File: src/rtl/lock_code_sender.sv
// Purpose: plays a fixed button press code into the lock, waits for unlock, retries on timeout.
// Latency: first press the cycle after start is sampled; done/fail one cycle after the deciding WAIT cycle.
// Backpressure: none; start is only looked at while idle, there is no request queue.
module lock_code_sender #(
    parameter int                  CODE_LEN   = 6,
    parameter logic [CODE_LEN-1:0] CODE       = 6'b001011,
    parameter int                  GAP_CYCLES = 2,
    parameter int                  TIMEOUT    = 8,
    parameter int                  RETRIES    = 1
) (
    input  logic clk,
    input  logic rst,
    input  logic start,
    input  logic unlock,
    output logic button_0,
    output logic button_1,
    output logic busy,
    output logic done,
    output logic fail
);

    localparam int SW = $clog2(CODE_LEN + 1);
    localparam int GW = (GAP_CYCLES > 0) ? $clog2(GAP_CYCLES + 1) : 1;
    localparam int WW = $clog2(TIMEOUT + 1);
    localparam int AW = $clog2(RETRIES + 2);

    // Code zero-extended to a power of two so a step-wide index always fits exactly.
    localparam logic [(1 << SW)-1:0] CODE_PAD  = {{((1 << SW) - CODE_LEN){1'b0}}, CODE};
    localparam logic [SW-1:0]        STEP_LAST = SW'(CODE_LEN - 1);
    localparam logic [GW-1:0]        GAP_LAST  = GW'((GAP_CYCLES > 0) ? GAP_CYCLES - 1 : 0);
    localparam logic [WW-1:0]        WAIT_LAST = WW'(TIMEOUT - 1);
    localparam logic [AW-1:0]        ATT_MAX   = AW'(RETRIES);

    typedef enum logic [1:0] {
        S_IDLE,
        S_PRESS,
        S_GAP,
        S_WAIT
    } state_t;

    state_t          r_state;
    logic [SW-1:0]   r_step;
    logic [GW-1:0]   r_gap;
    logic [WW-1:0]   r_wait;
    logic [AW-1:0]   r_attempt;
    logic [SW-1:0]   w_step_nxt;
    logic            w_bit_first;
    logic            w_bit_nxt;

    assign w_step_nxt  = r_step + SW'(1);
    assign w_bit_first = CODE_PAD[0];
    assign w_bit_nxt   = CODE_PAD[w_step_nxt];

    // Sequencer: registered outputs are set for the state being entered, so a button
    // is high exactly in its PRESS cycle. The final press has no trailing gap: WAIT
    // starts the cycle right after it.
    always_ff @(posedge clk or negedge rst) begin
        if (!rst) begin
            r_state   <= S_IDLE;
            r_step    <= '0;
            r_gap     <= '0;
            r_wait    <= '0;
            r_attempt <= '0;
            button_0  <= 1'b0;
            button_1  <= 1'b0;
            busy      <= 1'b0;
            done      <= 1'b0;
            fail      <= 1'b0;
        end else begin
            button_0 <= 1'b0;
            button_1 <= 1'b0;
            done     <= 1'b0;
            fail     <= 1'b0;
            case (r_state)
                S_IDLE: begin
                    if (start) begin
                        r_state   <= S_PRESS;
                        r_step    <= '0;
                        r_attempt <= '0;
                        busy      <= 1'b1;
                        button_1  <= w_bit_first;
                        button_0  <= ~w_bit_first;
                    end
                end
                S_PRESS: begin
                    if (r_step == STEP_LAST) begin
                        r_state <= S_WAIT;
                        r_wait  <= '0;
                    end else if (GAP_CYCLES > 0) begin
                        r_state <= S_GAP;
                        r_gap   <= '0;
                    end else begin
                        r_step   <= w_step_nxt;
                        button_1 <= w_bit_nxt;
                        button_0 <= ~w_bit_nxt;
                    end
                end
                S_GAP: begin
                    if (r_gap == GAP_LAST) begin
                        r_state  <= S_PRESS;
                        r_step   <= w_step_nxt;
                        button_1 <= w_bit_nxt;
                        button_0 <= ~w_bit_nxt;
                    end else begin
                        r_gap <= r_gap + GW'(1);
                    end
                end
                S_WAIT: begin
                    if (unlock) begin
                        r_state <= S_IDLE;
                        busy    <= 1'b0;
                        done    <= 1'b1;
                    end else if (r_wait == WAIT_LAST) begin
                        if (r_attempt < ATT_MAX) begin
                            r_state   <= S_PRESS;
                            r_step    <= '0;
                            r_attempt <= r_attempt + AW'(1);
                            button_1  <= w_bit_first;
                            button_0  <= ~w_bit_first;
                        end else begin
                            r_state <= S_IDLE;
                            busy    <= 1'b0;
                            fail    <= 1'b1;
                        end
                    end else begin
                        r_wait <= r_wait + WW'(1);
                    end
                end
                default: begin
                    r_state <= S_IDLE;
                    busy    <= 1'b0;
                end
            endcase
        end
    end

endmodule

File: config.mk
export PLATFORM = ihp-sg13g2
export DESIGN_NAME = lock_code_sender
export DESIGN_NICKNAME = d
export VERILOG_FILES = /design/src/rtl/lock_code_sender.sv
export SDC_FILE = /design/constraint.sdc
export NUM_CORES = 1
export LEC_CHECK = 0
export BUFFER_PORTS_ARGS = -buffer_cell sg13g2_buf_2
export CORE_AREA = 18 18 81 84
export DETAILED_ROUTE_END_ITERATION = 8
export DIE_AREA = 0 0 99 102
export GPL_TIMING_DRIVEN = 0
export PLACE_DENSITY = 0.68
export SYNTH_ARGS = -nofsm -noshare
export SYNTH_HDL_FRONTEND = slang
export SYNTH_SLANG_ARGS = --single-unit
export TNS_END_PERCENT = 1
File: constraint.sdc
create_clock -name clk -period 1.15 [get_ports clk]
set_input_delay 0.115 -clock clk [delete_from_list [all_inputs] [get_ports clk]]
set_output_delay 0.115 -clock clk [all_outputs]
set_load 0.005 [all_outputs]
=== Yosys cells after proc, flatten, opt, wreduce, memory -nomap -nowiden ===
Memories as Yosys holds them, arrays and structs flattened.
Cells that the tools add are included.

* Flip-flop bits (word level): 18
* Bits in latches: 0
* Memory bits (writable): 0
* Memory bits (read-only): 8
* Bits of input ports: 4
* Output and inout port bits: 5
* Memories kept: 1

{| class="wikitable"
|+ Memory list
! name !! words !! bits a word !! rd ports !! clocked after Yosys merged registers in !! wr ports !! RTL line !! source
|-
| (name not given) || 8 || 1 || 1 || 0 || 0 || 52 || <nowiki>assign w_bit_nxt = CODE_PAD[w_step_nxt];</nowiki>
|}

* $add $sub $neg: 4
* $mul: 0
* Div/mod/pow operators: 0
* Magnitude comparators: 2
* Eq/ne operators: 17
* Shift-type cells: 0
* Mux-type cells: 45
* Bitwise operators: 1
* Reductions and logical operators: 11

{| class="wikitable"
|+ Operators by type and width
! cell !! number
|-
| 2-to-1 mux 1 bit || 20
|-
| 2-to-1 mux 2 bit || 10
|-
| inequality test 2 bit, second input constant || 9
|-
| 2-to-1 mux 3 bit || 5
|-
| 2-to-1 mux 4 bit || 3
|-
| case mux 3 bit (3 select lines) || 1
|-
| case mux 2 bit (2 select lines) || 2
|-
| case mux 2 bit (4 select lines) || 1
|-
| case mux 4 bit (2 select lines) || 1
|-
| AND reduction 4 bit || 2
|-
| inequality test 3 bit, second input constant || 2
|-
| AND reduction 3 bit || 2
|-
| AND reduction 6 bit || 1
|-
| nonzero test 2 bit || 3
|-
| AND reduction 5 bit || 1
|-
| adder 2 x 1 -> 2 bit, second input constant || 2
|-
| adder 4 x 1 -> 4 bit, second input constant || 1
|-
| == test 2 x 1 -> 1 bit, second input constant || 2
|-
| == test 2 bit, second input constant || 2
|-
| == test 4 x 3 -> 1 bit, second input constant || 1
|-
| < comparator 3 x 4 -> 1 bit, second input constant || 1
|-
| adder 3 x 1 -> 3 bit, second input constant || 1
|-
| == test 3 bit, second input constant || 1
|-
| case mux 1 bit (3 select lines) || 1
|-
| 5 further kinds || 5
|}

=== Logic depth before layout (Yosys ltp) ===
Gate-level depths: netlist (run 1).

* Depth in word-level cells: 6
* Gate-level depth with buffers: 5

=== Worst setup path after synthesis (run 1) ===
No wires, ideal clock.

* Path kind: reg-to-reg
* Start point: register r_state[1]
* End point: register r_attempt[0]
* Arrival: 0.720 ns
* Path slack: 0.309 ns
* Cell stages (with the launch flop): 6
* Path buffers: 1
* Period minus slack after synthesis: 0.841 ns
* Cells stage by stage: dfrbpq_1 > buf_8 > and2_2 > nand4_1 > o21ai_1 > nor2b_1

* Cells in the longest elaborated chain, start to end: 3
* Elaborated cells on any way between the ends: 9

{| class="wikitable"
|+ Ends and longest elaborated chain
! what !! RTL line !! source
|-
| start: declaration || 41 || <nowiki>state_t r_state;</nowiki>
|-
| start signal: assignment || 59 || <nowiki>r_state <= S_IDLE;</nowiki>
|-
| start signal: assignment || 77 || <nowiki>r_state <= S_PRESS;</nowiki>
|-
| start signal: assignment || 87 || <nowiki>r_state <= S_WAIT;</nowiki>
|-
| == test 2 bit or zero test 2 bit (tied branches) || 74 || <nowiki>case (r_state)</nowiki>
|-
| inequality test 2 bit (no source line) or nonzero test 2 bit (tied branches) || n/a ||
|-
| AND reduction 5 bit (no source line) || n/a ||
|-
| end signal: assignment || 117 || <nowiki>r_attempt <= r_attempt + AW'(1);</nowiki>
|-
| end: declaration || 45 || <nowiki>logic [AW-1:0] r_attempt;</nowiki>
|}

Parallel ways exist; a longest one is shown, timed or not.
A chain may end at the register's enable or synchronous reset.

=== Final worst setup path (run 1) ===
* Start point: register r_state[0]
* End point: register button_1

* Cells in the longest elaborated chain, start to end: 2
* Elaborated cells on any way between the ends: 4

{| class="wikitable"
|+ Ends and longest elaborated chain
! what !! RTL line !! source
|-
| == test 2 bit or zero test 2 bit (tied branches) || 74 ||
|-
| case mux 1 bit (3 select lines) * || 74 ||
|-
| end signal: assignment || 81 || <nowiki>button_1 <= w_bit_first;</nowiki>
|-
| end signal: assignment || 94 || <nowiki>button_1 <= w_bit_nxt;</nowiki>
|-
| end signal: assignment || 102 || <nowiki>button_1 <= w_bit_nxt;</nowiki>
|-
| end: declaration || 16 || <nowiki>output logic button_1,</nowiki>
|}

Every way passes the cells marked *; elsewhere a longest branch is shown, timed or not.

==> results of run 1 <==
## cells by family (layout without fill, tap and decap cells)
| logic type | count (synthesis) | in the layout |
|---|---|---|
| simple gates | 43 | 43 |
| flops | 18 | 18 |
| buf+inv | 13 | 37 |
| compound gates | 33 | 33 |
## layout by cell type (no fill, tap or decap)
cell type and n:
nor2b_1 6, buf_1 7, a22oi_1 5, a21o_1 4, nor2_1 10, nand4_1 1, o21ai_1 12, buf_8 2
nor3_1 1, nor2b_2 3, a221oi_1 1, nand3b_1 2, nand2b_1 2, or2_1 1, and4_1 2, a21oi_1 11
nand2_1 5, dfrbpq_1 18, and2_2 1, and2_1 3, nand3_1 6, inv_1 12, buf_2 16
## layer usage
layer	vias up	part of all wire	GRT usage
Metal1	428	-	-
Metal2	348	0.53	0.1171
Metal3	21	0.42	0.06094
Metal4	0	0.045	0
Metal5	-	0	0
## layout make-up
type	count	area [sq um]
fill	252	2096
sequential	18	881.8
multi-input combinational	76	723.9
buffer	3	56.25
timing repair buffer	17	141.5
inverter	10	54.43
clock inverter	2	10.89
clock buffer	5	45.36
## synth_stat cells (all sizes together)
cell	instances
nand2b	2
buf	3
nand3b	2
nor3	1
o21ai	12
nand2	5
a21oi	11
a22oi	5
nor2b	9
a21o	4
inv	10
nor2	10
a221oi	1
and2	4
nand3	6
nand4	1
or2	1
and4	2
dfrbpq	18
## worst min-delay path: stages
cell and delay [ns]:
buf_2 0.09, inv_1 0.05, nor2_1 0.04
## stage by stage
step / cell area (sq um) / worst slack [ns] / setup TNS, ns
2_1_floorplan: 1716 / 0.3094 / 0
4_1_cts: 1896 / 0.04557 / 0
3_3_place_gp: 1789 / 0.2313 / 0
3_5_place_dp: 1833 / 0.01761 / 0
5_1_grt: 1914 / -0.001494 / -0.001494
6_report: 1914 / 0.08244 / 0
## path summary, 6_finish.rpt
path | cells after the start | to
min in group asynchronous | 2 | r_attempt[1]
setup reg to reg | 7 | button_1
hold reg to reg | 2 | r_gap[1]
max in group asynchronous | 3 | button_0
setup / recovery | 7 | button_1
hold / removal | 3 | done
## flip-flops by register name (all words and copies together) (netlist names)
name       cells
busy           1
button_0       1
r_step         3
done           1
r_attempt      2
r_gap          2
button_1       1
r_wait         4
fail           1
r_state        2
## what timing repair did
| action | in CTS | in global routing |
|---|---|---|
| gates resized for setup | 0 | 2 |
| setup buffers | 1 | 2 |
| setup endpoints to repair | 1 | 6 |
| pin swaps | 0 | 1 |
## where the power goes
part | internal (W) | total, W | switching (W)
registers | 0.00113 | 0.00121 | 0.0000827
clock network | 0.0000915 | 0.000226 | 0.000134
logic | 0.000370 | 0.000796 | 0.000426
==> results.sh, run 1 <==
export IMPL_place_congestion=0.4507
export IMPL_wl_metal2_mm=1.425
export IMPL_period_share=0.9283
export IMPL_path_delay_family="buffers and inverters"
export IMPL_rows=17
export IMPL_dieArea_sq_um=10100
export IMPL_cp_start_kind="flip-flop"
export IMPL_timing_hold_ws_ns=0.1510
export IMPL_port_buffers=8
export IMPL_grt_overflow=0
export IMPL_syn_area_sq_um=1716
export IMPL_drc=0
export IMPL_grt_pass1_vias=781
export IMPL_n_antenna_cell=0
export IMPL_crit_buf_inv=4
export IMPL_numCtsBuffers=5
export IMPL_power_w=0.002237
export IMPL_worst_ep_required_time_ns=1.21
export IMPL_hold_violations=0
export IMPL_stdcell_count=131
export IMPL_crit_path_max_incr_delay_ns=0.20
export IMPL_numClockSinks=18
export IMPL_dieWidth_um=99
export IMPL_min_path_type="in -> reg"
export IMPL_yosys_area_top_type="dfrbpq_1"
export IMPL_powerDensity_nw_per_um2=1168
export IMPL_synth_xor_area_frac=0
export IMPL_drive_gt1_frac=0.1679
export IMPL_synth_warnings=1
export IMPL_grt_util_all_layers=0.04307
export IMPL_synthMuxAreaShare=0
export IMPL_grt_max_degree=9
export IMPL_core_area_sq_um=4010
export IMPL_slew_viol_final=0
export IMPL_reg2reg_from="r_state[0]"
export IMPL_wl_metal4_um=120
export IMPL_firstDrtPassIters=4
export IMPL_p_leak_nw=138.1
export IMPL_maxSlewHeadroom=0.8996
export IMPL_crit_slowest_cell="dfrbpq_1"
export IMPL_cts_max_path_buffers=2
export IMPL_worst_path_max_fanout=8
export IMPL_maxCapViolCount=0
export IMPL_hold_buffers=0
export IMPL_start_util=0.4281
export IMPL_fmax_mhz=936.7
export IMPL_ys_ff_latch=18
export IMPL_nWellTaps=0
export IMPL_htreeDepth=2
export IMPL_cp_end_kind="flip-flop"
export IMPL_ctsRootBufferMaster="buf_2"
export IMPL_synth_compound_area_frac=0.1912
export IMPL_ir_worst_vdd_uv=7944
export IMPL_crit_arrival_ns=1.13
export IMPL_path_clk_slew_ns=0.06
export IMPL_avgSynthCellArea_sq_um=16.04
export IMPL_antenna_left=0
export IMPL_nNetsFinal=135
export IMPL_drv_fanout=0
export IMPL_io_pins=9
export IMPL_synth_yosys_seq_area_share=0.5138
export IMPL_vias=797
export IMPL_worstSkewPairLatency_ns=0.19
export IMPL_synthToLayoutAreaGrowth_pct=11.52
export IMPL_die_h_um=102
export IMPL_synth_area_leaders="dfrbpq_1 51%, o21ai_1 6.3%, a21oi_1 5.8%"
export IMPL_setup_violations=0
export IMPL_postSynthCellCount=107
export IMPL_min_from="unlock"
export IMPL_synthesis_nets=111
export IMPL_avgViaCountPerCell=6.084
export IMPL_worst_slew_pin_slew_ns=0.2517
export IMPL_outcome="complete, no violations"
export IMPL_skew_ns=0.008293
export IMPL_fin_crit_ns=1.068
export IMPL_final_core_util=0.4774
export IMPL_antenna_found_initial=0
export IMPL_path_common_cell="buf_1"
export IMPL_drtIter0Drc=87
export IMPL_critPathLaunch="r_state[0]"
export IMPL_synth_simple_gate_area_frac=0.2305
export IMPL_synth_comb_area_leader="simple AND/OR/NAND/NOR gates"
export IMPL_dp_hpwl_mm=2.066
export IMPL_cts_tree="done"
export IMPL_dp_cells=121
export IMPL_synth_cell_types=22
export IMPL_wirelength_mm=2.686
export IMPL_grt_pass1_wl_mm=4.557
export IMPL_dr_wl_metal3_mm=1.140
export IMPL_rrSetupSlack_ns=0.08
export IMPL_path_cells="buf_8 -> buf_2 -> and2_2 -> nand4_1 -> buf_1 -> buf_1 -> o21ai_1"
export IMPL_yosysTopAreaCellShare=0.5138
export IMPL_wire_per_inst_um=20.50
export IMPL_path_class="reg -> reg"
Note: power is estimated with default switching activity, not from simulation.
==> inputs of run 2 (changes only) <==
Clock period 1.15 ns to 1.1 ns, I/O delays scaled along.
==> run 2 against run 1 <==
Net effect:
- critical path depth unchanged
- sequential share of layout area down 0.42 points
- sequential power up 5%
- clock power up 5%
- maximum frequency up 3.1%
- die area unchanged
- worst setup slack worse by 0.018 ns
- first-iteration DRC count up 17%
- sequential cell count unchanged
- critical endpoint unchanged
- largest power group unchanged
==> results.sh, run 2 (same netlist as run 1, synthesis figures left out) <==
export IMPL_outcome="complete, no violations"
export IMPL_final_cell_mix="17 x dfrbpq_1, 14 x buf_2, 12 x inv_1, 12 x o21ai_1, 11 x a21oi_1"
export IMPL_hold_buffers=0
export IMPL_die_h_um=102
export IMPL_min_path_type="in -> reg"
export IMPL_io_pins=9
export IMPL_setup_tns_ns=0
export IMPL_r2r_end="button_1"
export IMPL_min_from="unlock"
export IMPL_cp_end_kind="flip-flop"
export IMPL_avgViaCountPerCell=6.282
export IMPL_final_core_util=0.4828
export IMPL_worst_ep_required_time_ns=1.16
export IMPL_p_leak_nw=136.4
export IMPL_start_util=0.4281
export IMPL_worst_path_max_fanout=8
export IMPL_numClockSinks=18
export IMPL_timing_hold_ws_ns=0.1463
export IMPL_dieWidth_um=99
export IMPL_grt_pass1_wl_mm=4.557
export IMPL_htreeDepth=2
export IMPL_seq_power_share=0.538
export IMPL_core_area_sq_um=4010
export IMPL_maxCapViolCount=0
export IMPL_top_register="r_wait"
export IMPL_clkPwrFrac=0.100
export IMPL_nWellTaps=0
export IMPL_drv_fanout=0
export IMPL_grt_overflow=0
export IMPL_path_clk_slew_ns=0.06
export IMPL_skew_ns=0.008614
export IMPL_place_ws_ns=-0.03239
export IMPL_ctsRootBufferMaster="buf_2"
export IMPL_slew_viol_final=0
export IMPL_antenna_left=0
export IMPL_power_frac_comb=0.362
export IMPL_reg2reg_from="r_state[1]"
export IMPL_cts_max_path_buffers=2
export IMPL_rr_worst_depth=7
export IMPL_wirelength_mm=2.707
export IMPL_wire_per_inst_um=20.66
export IMPL_drive_gt1_frac=0.1908
export IMPL_cts_tree="done"
export IMPL_crit_arrival_ns=1.10
export IMPL_fmax_mhz=965.6
export IMPL_n_antenna_cell=0
export IMPL_largest_reg_flops=4
export IMPL_dieArea_sq_um=10100
export IMPL_port_buffers=8
export IMPL_dp_hpwl_mm=2.066
export IMPL_finalWorstSetupSlack_ns=0.06435
export IMPL_final_common_cell="dfrbpq_1"
export IMPL_maxSlewHeadroom=0.8950
export IMPL_place_congestion=0.4507
export IMPL_ir_worst_vdd_uv=8347
export IMPL_grt_pass1_vias=785
export IMPL_numCtsBuffers=5
export IMPL_grt_max_degree=9
export IMPL_period_share=0.9415
export IMPL_worst_slew_pin_slew_ns=0.2633
export IMPL_synthToLayoutAreaGrowth_pct=12.79
export IMPL_grt_util_all_layers=0.04307
export IMPL_powerDensity_nw_per_um2=1224
export IMPL_vias=823
export IMPL_firstDrtPassIters=4
export IMPL_holdPathStages=3
export IMPL_reg_largest_list="r_wait (4), r_step (3)"
export IMPL_p_switching_w=0.0006788
export IMPL_fin_crit_ns=1.036
export IMPL_rrSetupSlack_ns=0.06
export IMPL_drc=0
export IMPL_nNetsFinal=135
export IMPL_fillers=254
export IMPL_setup_violations=0
export IMPL_cp_start_kind="flip-flop"
export IMPL_hold_violations=0
export IMPL_cell_internal_pwr_w=0.001690
export IMPL_antenna_found_initial=0
export IMPL_netSwitchingFraction=0.2865
export IMPL_rows=17
export IMPL_worstSkewPairLatency_ns=0.19
export IMPL_path_class="reg -> reg"
export IMPL_hold_end="done"
export IMPL_drtIter0Drc=102
## run 2: cell count changes in the layout (fill, tap and decap cells not counted)
cell,before,now
and2_1,3,2
and2_2,1,2
buf_4,0,3
dfrbpq_2,0,1
buf_2,16,14
dfrbpq_1,18,17
buf_1,7,6
## run 2: worst max path at each step
| stage | start | endpoint |
|---|---|---|
| after CTS | r_state[0] | r_attempt[0] |
| after global placement | r_wait[0] | r_attempt[0] |
| after global routing | r_state[0] | r_attempt[0] |
| after detailed placement | r_state[0] | r_attempt[0] |
| final | r_state[1] | button_1 |
| after floorplan | r_state[1] | r_attempt[0] |
## run 2: power groups by stage
stage,sequential (W),clock (W),combinational (W)
6_report,0.00127,0.000237,0.000858
4_1_cts,0.00127,0.000245,0.000814
5_1_grt,0.00129,0.000274,0.000963
2_1_floorplan,0.00127,0,0.000617
3_3_place_gp,0.00128,0,0.000764
3_5_place_dp,0.00129,0,0.000808
## run 2: cell type report
cell class	count	area, sq um	share of cell area
clock inverter	2	10.89	0.005623
clock buffer	5	45.36	0.02343
inverter	10	54.43	0.02812
sequential	18	883.6	0.4564
buffer	3	56.25	0.02905
multi-input combinational	76	725.8	0.3749
timing repair buffer	17	159.7	0.08247
## run 2: layer usage
metal,wire [um],vias to the layer above,track usage,share of wire
Metal1,-,430,-,-
Metal2,1432,367,0.1171,0.53
Metal3,1179,26,0.06094,0.44
Metal4,95,0,0,0.035
Metal5,0,-,0,0
## run 2: through the flow
| step | instances | instance area (sq um) | power, W |
|---|---|---|---|
| 3_3_place_gp | 115 | 1789 | 0.002045 |
| 2_1_floorplan | 107 | 1716 | 0.001888 |
| 4_1_cts | 129 | 1898 | 0.002331 |
| 3_5_place_dp | 121 | 1833 | 0.002094 |
| 6_report | 131 | 1936 | 0.002369 |
| 5_1_grt | 131 | 1936 | 0.002529 |
## run 2: worst max-delay path: stages (launching register included)
cell and delay (ns):
dfrbpq_1 0.20, buf_8 0.08, buf_4 0.10, and2_2 0.12
nand4_1 0.15, buf_1 0.10, buf_1 0.08, o21ai_1 0.08
## run 2: timing repair
action | 4_1_cts | 5_1_grt
resized for setup | 1 | 5
setup buffers | 1 | 2
endpoints found under the hold margin | 0 | 0
setup endpoints to repair | 2 | 11
pin swaps | 0 | 4
